[src/rtl/gcd_pkg.sv]
// Shared definitions for the GCD request master: data width and FSM state encoding.
package gcd_pkg;

    localparam int unsigned DATA_W = 8;

    typedef enum logic [1:0] {
        IDLE  = 2'b00,
        ISSUE = 2'b01,
        WAIT  = 2'b10,
        HOLD  = 2'b11
    } state_e;

endpackage

[src/rtl/gcd_op_fifo.sv]
// Operand-pair queue: power-of-two depth, first-word-fall-through read, full/empty flags.
module gcd_op_fifo #(
    parameter int unsigned DEPTH = 4,
    parameter int unsigned WIDTH = 16
) (
    input  logic             clk,
    input  logic             rst_n,
    input  logic             push,
    input  logic [WIDTH-1:0] din,
    input  logic             pop,
    output logic [WIDTH-1:0] dout,
    output logic             full,
    output logic             empty
);

    localparam int unsigned PTR_W = $clog2(DEPTH);

    // One extra pointer bit distinguishes full from empty when the indices match.
    logic [PTR_W:0]   wr_ptr_q, wr_ptr_d;
    logic [PTR_W:0]   rd_ptr_q, rd_ptr_d;
    logic [WIDTH-1:0] mem_q [DEPTH];
    logic             do_push;
    logic             do_pop;

    assign full    = (wr_ptr_q[PTR_W] != rd_ptr_q[PTR_W]) &&
                     (wr_ptr_q[PTR_W-1:0] == rd_ptr_q[PTR_W-1:0]);
    assign empty   = (wr_ptr_q == rd_ptr_q);
    assign do_push = push && !full;
    assign do_pop  = pop && !empty;
    assign dout    = mem_q[rd_ptr_q[PTR_W-1:0]];

    always_comb begin
        wr_ptr_d = wr_ptr_q;
        rd_ptr_d = rd_ptr_q;
        if (do_push) wr_ptr_d = wr_ptr_q + (PTR_W+1)'(1);
        if (do_pop)  rd_ptr_d = rd_ptr_q + (PTR_W+1)'(1);
    end

    always_ff @(posedge clk or negedge rst_n) begin
        if (!rst_n) begin
            wr_ptr_q <= '0;
            rd_ptr_q <= '0;
        end else begin
            wr_ptr_q <= wr_ptr_d;
            rd_ptr_q <= rd_ptr_d;
        end
    end

    always_ff @(posedge clk) begin
        if (do_push) mem_q[wr_ptr_q[PTR_W-1:0]] <= din;
    end

endmodule

[src/rtl/gcd_master.sv]
// Queues operand pairs, issues them one at a time to an external GCD core,
// and presents each result (or a timeout) on a valid/ready output.
module gcd_master
    import gcd_pkg::*;
#(
    parameter int unsigned FIFO_DEPTH = 4,
    parameter int unsigned TIMEOUT    = 255
) (
    input  logic              CLK,
    input  logic              RST_N,
    input  logic              IN_VALID,
    output logic              IN_READY,
    input  logic [DATA_W-1:0] IN_A,
    input  logic [DATA_W-1:0] IN_B,
    output logic              GCD_START,
    output logic [DATA_W-1:0] GCD_A,
    output logic [DATA_W-1:0] GCD_B,
    input  logic              GCD_DONE,
    input  logic [DATA_W-1:0] GCD_Y,
    input  logic              GCD_ERROR,
    output logic              RES_VALID,
    input  logic              RES_READY,
    output logic [DATA_W-1:0] RES_Y,
    output logic              RES_ERR,
    output logic              RES_TIMEOUT,
    output logic              BUSY,
    output logic [7:0]        CNT
);

    localparam logic [7:0] TMO_LIM = 8'(TIMEOUT);

    state_e              state_q, state_d;
    logic [DATA_W-1:0]   gcd_a_q, gcd_a_d;
    logic [DATA_W-1:0]   gcd_b_q, gcd_b_d;
    logic [7:0]          tmo_cnt_q, tmo_cnt_d;
    logic [DATA_W-1:0]   res_y_q, res_y_d;
    logic                res_err_q, res_err_d;
    logic                res_tmo_q, res_tmo_d;
    logic [7:0]          cnt_q, cnt_d;

    logic                fifo_full;
    logic                fifo_empty;
    logic                fifo_pop;
    logic [2*DATA_W-1:0] fifo_dout;

    gcd_op_fifo #(
        .DEPTH (FIFO_DEPTH),
        .WIDTH (2*DATA_W)
    ) u_fifo (
        .clk   (CLK),
        .rst_n (RST_N),
        .push  (IN_VALID),
        .din   ({IN_A, IN_B}),
        .pop   (fifo_pop),
        .dout  (fifo_dout),
        .full  (fifo_full),
        .empty (fifo_empty)
    );

    assign fifo_pop = (state_q == IDLE);

    always_comb begin
        state_d   = state_q;
        gcd_a_d   = gcd_a_q;
        gcd_b_d   = gcd_b_q;
        tmo_cnt_d = tmo_cnt_q;
        res_y_d   = res_y_q;
        res_err_d = res_err_q;
        res_tmo_d = res_tmo_q;
        cnt_d     = cnt_q;
        case (state_q)
            IDLE: begin
                if (!fifo_empty) begin
                    {gcd_a_d, gcd_b_d} = fifo_dout;
                    state_d            = ISSUE;
                end
            end
            ISSUE: begin
                tmo_cnt_d = '0;
                state_d   = WAIT;
            end
            WAIT: begin
                tmo_cnt_d = tmo_cnt_q + 8'd1;
                // A completion in the final allowed cycle beats the timeout.
                if (GCD_DONE) begin
                    res_y_d   = GCD_Y;
                    res_err_d = GCD_ERROR;
                    res_tmo_d = 1'b0;
                    state_d   = HOLD;
                end else if (tmo_cnt_q == TMO_LIM) begin
                    res_y_d   = '0;
                    res_err_d = 1'b0;
                    res_tmo_d = 1'b1;
                    state_d   = HOLD;
                end
            end
            HOLD: begin
                if (RES_READY) begin
                    cnt_d   = cnt_q + 8'd1;
                    state_d = IDLE;
                end
            end
            default: state_d = IDLE;
        endcase
    end

    always_ff @(posedge CLK or negedge RST_N) begin
        if (!RST_N) begin
            state_q   <= IDLE;
            gcd_a_q   <= '0;
            gcd_b_q   <= '0;
            tmo_cnt_q <= '0;
            res_y_q   <= '0;
            res_err_q <= 1'b0;
            res_tmo_q <= 1'b0;
            cnt_q     <= '0;
        end else begin
            state_q   <= state_d;
            gcd_a_q   <= gcd_a_d;
            gcd_b_q   <= gcd_b_d;
            tmo_cnt_q <= tmo_cnt_d;
            res_y_q   <= res_y_d;
            res_err_q <= res_err_d;
            res_tmo_q <= res_tmo_d;
            cnt_q     <= cnt_d;
        end
    end

    assign IN_READY    = !fifo_full;
    assign GCD_START   = (state_q == ISSUE);
    assign GCD_A       = gcd_a_q;
    assign GCD_B       = gcd_b_q;
    assign RES_VALID   = (state_q == HOLD);
    assign RES_Y       = res_y_q;
    assign RES_ERR     = res_err_q;
    assign RES_TIMEOUT = res_tmo_q;
    assign BUSY        = (state_q != IDLE);
    assign CNT         = cnt_q;

endmodule
[config.mk]
export PLATFORM = asap7
export DESIGN_NAME = gcd_master
export DESIGN_NICKNAME = d
export VERILOG_FILES = /design/src/rtl/gcd_pkg.sv /design/src/rtl/gcd_op_fifo.sv /design/src/rtl/gcd_master.sv
export SDC_FILE = /design/constraint.sdc
export NUM_CORES = 1
export LEC_CHECK = 0
export BUFFER_PORTS_ARGS = -buffer_cell BUFx3_ASAP7_75t_R
export CORE_UTILIZATION = 50
export CORNER = TC
export CTS_CLUSTER_SIZE = 12
export DETAILED_ROUTE_END_ITERATION = 6
export PLACE_DENSITY_LB_ADDON = 0.08
export SYNTH_ARGS = -nofsm -noshare
export SYNTH_HDL_FRONTEND = slang
export SYNTH_HIERARCHICAL = 1
export SYNTH_MINIMUM_KEEP_SIZE = 0
export SYNTH_SLANG_ARGS = --single-unit
export TNS_END_PERCENT = 10
[constraint.sdc]
# times in ps, capacitances in fF
create_clock -name CLK -period 490 [get_ports CLK]
set_input_delay 73.5 -clock CLK [delete_from_list [all_inputs] [get_ports CLK]]
set_output_delay 73.5 -clock CLK [all_outputs]
set_load 5 [all_outputs]
---- Word level (Yosys, flattened, before mapping) ----
Memories as Yosys holds them, arrays and structs flattened. A register that Yosys moved wholly into a read port is not among the register bits.
Index checks and enable logic that the tools add are counted.
storage, ports and cells
  output and inout port bits .............. 38
  logic and storage cells ................. 52
  register bits after elaboration ......... 34
  input bits .............................. 30
  memories kept ........................... 1
  bits in writable memories ............... 64
memory list
  memory        words  bits a word  read ports  clocked after memory_dff  write ports  RTL line           text
  u_fifo.mem_q  4      16           1           1                         1            gcd_op_fifo.sv:21  logic [WIDTH-1:0] mem_q [DEPTH];
cells by class
  bitwise gates (word level) .............. 1
  multiplexer cells ....................... 14
  reduce and logical (&&, ||, !) cells .... 14
  add/sub/neg operators ................... 4
  equal/unequal tests ..................... 10
operator list
  operator                                                                 count
  8-bit by 1-bit adder with 8-bit output, second input constant            2
  8-bit two-way mux                                                        2
  8-bit case mux with 2 select lines                                       1
  8-bit equality test, second input constant                               1
  2-bit two-way mux                                                        4
  2-bit case mux with 4 select lines                                       1
  3-bit by 1-bit adder with 3-bit output, second input constant            2
  1-bit two-way mux                                                        6
  2-bit AND reduction                                                      3
  2-bit nonzero test                                                       3
  2-bit equality test, second input constant                               2
  3-bit equality test                                                      1
  1-bit logical AND                                                        3
  1-bit logical NOT                                                        3
  3-bit inequality test, second input constant                             1
  3-bit AND reduction                                                      1
  2-bit by 1-bit equality test with 1-bit output, second input constant    1
  2-bit equality test                                                      1
  2-bit logical NOT                                                        1
  2-bit by 1-bit inequality test with 1-bit output, second input constant  1
  2-bit inequality test, second input constant                             1
  1-bit inequality test                                                    1
  1-bit inverter                                                           1

---- Depth between registers and ports, before layout ----
  word-level depth ........................ 6
  gate-level depth with buffers ........... 8
  depth with buffers taken out ............ 5

---- Hierarchy ----
The synthesis kept the hierarchy.
by module, submodules not included
  module       area each (µm²)  cells each  sequential area each (µm²)  instances
  gcd_op_fifo  49.616           395         20.937                      1
  gcd_master   30.006           205         16.680                      1

---- Least setup slack after synthesis ----
No wires, ideal clock.
  path kind ............................... reg-to-reg
  start ................................... register u_fifo.wr_ptr_q[1]
  end ..................................... register gcd_a_q[0] (netlist: GCD_A[0])
  path buffers ............................ 3
  library setup time ...................... 19.2 ps
  slack ................................... 210.8 ps
  arrival ................................. 260.0 ps
  data required time ...................... 470.8 ps
  stages on the path, launching flop included .. 9
  clock period less this slack ............ 279.2 ps
  cell sequence ........................... DFFASRHQNx1 > BUFx4f > XNOR2x2 > AND3x1 > BUFx2 > NOR2x1 > BUFx3 > NOR2x1 > AO21x1
between the ends
  cells in the longest elaborated chain, start to end .. 3
ends and longest elaborated chain
  element                               RTL line           text
  start: declaration                    gcd_op_fifo.sv:19  logic [PTR_W:0] wr_ptr_q, wr_ptr_d;
  start signal: assignment              gcd_op_fifo.sv:44  wr_ptr_q <= wr_ptr_d;
  3-bit equality test                   gcd_op_fifo.sv:27  assign empty = (wr_ptr_q == rd_ptr_q);
  net fifo_empty                        gcd_master.sv:42   logic fifo_empty;
  1-bit inverter (no source line)       n/a
  2-bit AND reduction (no source line)  n/a
  end signal: assignment                gcd_master.sv:119  gcd_a_q <= gcd_a_d;
  end: declaration                      gcd_master.sv:33   logic [DATA_W-1:0] gcd_a_q, gcd_a_d;
The timed path passes the listed nets, and every way through them passes these cells.
A chain may end at the register's enable or synchronous reset.

---- Worst setup path in the final report ----
  start ................................... register u_fifo.wr_ptr_q[1]
  end ..................................... output port IN_READY
between the ends
  cells in the longest elaborated chain, start to end .. 3
ends and longest elaborated chain
  element              RTL line           text
  2-bit equality test  gcd_op_fifo.sv:26  (wr_ptr_q[PTR_W-1:0] == rd_ptr_q[PTR_W-1:0]);
  1-bit logical AND    gcd_op_fifo.sv:25  assign full = (wr_ptr_q[PTR_W] != rd_ptr_q[PTR_W]) &&
  net fifo_full        gcd_master.sv:41   logic fifo_full;
  1-bit logical NOT    gcd_master.sv:129  assign IN_READY = !fifo_full;
  end: declaration     gcd_master.sv:12   output logic IN_READY,
The timed path passes the listed nets, and every way through them passes these cells.

==> flow_summary_export.csv <==
group,metric,value,unit
status,status,"finished clean",
logic_synthesis,syn-cell-area,79.6,sq um
worst_setup_path,slowest_delay,84,ps
finish,syn_to_final_growth,18.8,%
clock_tree,cts-htree-levels,4,
worst_setup_path,arrival,341,ps
sta,hold_viol_final,0,
detailed_routing,wl_m4,123,um
logic_synthesis,avgSynthCellArea,0.133,sq um
floorplanning,die_y,14.6,um
clock_tree,cts_buffer_depth,2,
power_and_ir_drop,p_total,1.80,mW
logic_synthesis,ys.flop_type,"DFFHQNx1",
logic_synthesis,ys_async_sr_fraction,0.439,
place,dp_hpwl,971,um
clock_tree,ctsResizeCount,0,
grt,grt_pass1_wl,2.38,mm
sta,setup_violations,0,
worst_setup_path,startpoint_type,"flip-flop",
grt,grt_usage,0.0866,
grt,gr-total-overflow,0,
logic_synthesis,synth_cell_types,35,
worst_hold_path,whs_path_depth,2,
finish,antenna_cells,0,
logic_synthesis,ys_top_cells_by_area,"DFFASRHQNx1 (24%), DFFHQNx1 (23%), AO21x1 (7.4%), NAND2x1 (5.8%), INVx1 (5.6%)",
detailed_routing,wl_per_cell,1.81,um
logic_synthesis,ys_top_cells_by_count,"INVx1 (102), AO21x1 (67), DFFHQNx1 (64), NAND2x1 (53), DFFASRHQNx1 (50)",
worst_setup_path,reg2reg_slack,144,ps
sta,layout_min_cycle_time,414,ps
logic_synthesis,yosys.cell_count.top_type,"INVx1",
floorplanning,die_area,214,sq um
worst_hold_path,hold_end,"RES_TIMEOUT$_DFFE_PN0P_",
place,portBuffers,67,
power_and_ir_drop,ir_drop,4.34,mV
detailed_routing,dr.first_iter.drc_count,130,
place,place_congestion,0.563,
detailed_routing,drc_errors,0,
floorplanning,io_pins,68,
worst_setup_path,path_max_fanout,27,
sta,maxSlewViolCount,0,
grt,grt_pass1_vias,4929,
detailed_routing,drtPass1Iterations,4,
logic_synthesis,ys_seq_elements,114,
floorplanning,rows,46,
floorplanning,die_x,14.6,um
detailed_routing,drtAntennaViolNets,0,
sta,period_share,0.845,
place,placed_area,87.5,sq um
detailed_routing,vias,5412,
logic_synthesis,netlist.area_leader.share,0.238,
clock_tree,path_clk_slew,14,ps
clock_tree,cts_made_buffers,17,
detailed_routing,m2Wirelength,600,um
finish,nNetsFinal,729,
logic_synthesis,synthCells,600,
job,drv_cap,0,
finish,final_area,94.6,sq um
detailed_routing,vias_per_cell,6.73,
detailed_routing,drt_wl_total,1.46,mm
worst_setup_path,worstSetupEndpointType,"primary output",
power_and_ir_drop,power_density,19000,nW/um^2
sta,skew,5.32,ps
clock_tree,cts_num_sinks,114,
sta,tightest_slew,218,ps
logic_synthesis,yosysSeqAreaShare,0.472,
floorplanning,core_area,156,sq um
clock_tree,cts_setup_buffers,0,
clock_tree,tritoncts,"done",
floorplanning,initial_core_util,0.510,
clock_tree,clk_latency,82,ps
finish,drive_gt1_frac,0.294,
sta,clock.fmax,2420,MHz
sta,grt_setup_unrepaired,"no",
worst_hold_path,hold_path_class,"primary input to flip-flop",
worst_setup_path,reg2reg_to,"u_fifo/mem_q[2][10]$_DFFE_PP_",
power_and_ir_drop,power.leakage,73.3,nW
logic_synthesis,yosysTopAreaCell,"DFFASRHQNx1",
logic_synthesis,synth_warnings,33,
worst_setup_path,setup.worst_path.class,"flip-flop to primary output",
sta,slew_headroom,0.319,
worst_setup_path,worstSetupStartpoint,"u_fifo/wr_ptr_q[1]$_DFFE_PN0P_",
worst_setup_path,crit_required,417,ps
grt,grt_max_degree,67,
worst_setup_path,ff2ff_path_depth,5,
clock_tree,cts_hold_buf,0,
worst_setup_path,regToRegStartpoint,"u_fifo/wr_ptr_q[1]$_DFFE_PN0P_",
worst_setup_path,slowest_stage,"DFFASRHQNx1",
worst_setup_path,crit_path_cell_trace,"XNOR2x2 > NAND3x2 > INVx5 > INVx1 > BUFx3",
clock_tree,clock-root-buffer,"BUFx4",
worst_hold_path,worstHoldStart,"GCD_DONE",
sta,setup_tns,0,ps
detailed_routing,wl_m3,700,um
metrics by stage:
| step | setup WS, ps | utilization | hold WS (ps) | std cells |
|---|---|---|---|---|
| after floorplan | 211 | - | 52.3 | 648 |
| after global placement | 164 | 0.560 | 64.7 | 772 |
| after detailed placement | 158 | 0.560 | 64.5 | 772 |
| after CTS | 76.3 | 0.605 | 10.6 | 804 |
| after global routing | 60.3 | 0.605 | 8.48 | 804 |
| final | 75.9 | 0.605 | 13.3 | 804 |
sequential cells by signal, indices dropped and copies added, names as in the netlist:
| register | cells |
|---|---|
| u_fifo/rd_ptr_q | 3 |
| u_fifo/wr_ptr_q | 3 |
| CNT | 8 |
| tmo_cnt_q | 8 |
| state_q | 2 |
| RES_TIMEOUT | 1 |
| GCD_B | 8 |
| RES_Y | 8 |
| GCD_A | 8 |
| u_fifo/mem_q | 64 |
| RES_ERR | 1 |
placed cells by master (no fill, tap or decap), types with 3 or more instances in the layout:
| cell | instances |
|---|---|
| OR3x1 | 9 |
| OA211x2 | 21 |
| OAI21x1 | 5 |
| INVx3 | 3 |
| XNOR2x2 | 11 |
| BUFx8 | 3 |
| AND4x1 | 32 |
| AND2x2 | 7 |
| BUFx10 | 17 |
| OR2x2 | 3 |
| AO32x1 | 12 |
| TIEHIx1 | 50 |
| NAND2x1 | 53 |
| AND3x1 | 22 |
| BUFx3 | 72 |
| AO21x2 | 20 |
| DFFASRHQNx1 | 50 |
| DFFHQNx1 | 64 |
| OA21x2 | 34 |
| OR4x1 | 6 |
| INVx1 | 102 |
| NOR2x1 | 23 |
| AO21x1 | 67 |
| BUFx24 | 6 |
per-layer routing:
| layer | share of wire | up-vias | global-route usage |
|---|---|---|---|
| M5 | 0.023 | 0 | 0.0242 |
| M6 | 0 | 0 | 0 |
| M4 | 0.084 | 37 | 0.0320 |
| M3 | 0.48 | 284 | 0.167 |
| M7 | 0 | - | 0 |
| M1 | - | 2136 | - |
| M2 | 0.41 | 2955 | 0.201 |
logic make-up after synthesis:
| family | count (synthesis) | synth area share |
|---|---|---|
| simple gates | 163 | 0.193 |
| flops | 114 | 0.472 |
| xor+xnor | 15 | 0.0306 |
| compound gates | 162 | 0.204 |
| buf+inv | 144 | 0.0989 |
| other cells | 2 | 0.00110 |
area by class of cell:
class | instances | area, sq um
fill | 812 | 61.7
sequential | 114 | 37.6
multi-input combinational | 340 | 34.0
clock buffer | 27 | 6.72
timing repair buffer | 72 | 6.30
inverter | 104 | 4.62
tap | 92 | 2.68
tie | 50 | 2.19
clock inverter | 5 | 0.408
worst max path at each step:
stage / to / cells past startpoint
4_1_cts: IN_READY / 5
2_1_floorplan: GCD_A[0]$_DFFE_PN0P_ / 8
3_5_place_dp: u_fifo/mem_q[2][10]$_DFFE_PP_ / 5
6_report: IN_READY / 5
5_1_grt: IN_READY / 5
3_3_place_gp: u_fifo/mem_q[2][10]$_DFFE_PP_ / 5
power by group:
group / internal [mW] / switching, mW / total (mW)
clock network: 0.297 / 0.123 / 0.421
registers: 0.488 / 0.0906 / 0.578
logic: 0.374 / 0.423 / 0.797
critical path: cells and delay by family, from the launching register on:
| kind | cells | cell delay (ps) |
|---|---|---|
| flip-flops | 1 | 84 |
| AND/OR/NAND/NOR | 1 | 60 |
| XOR/XNOR | 1 | 54 |
| buffers and inverters | 3 | 55 |
Note: power is estimated with default switching activity, not from simulation.
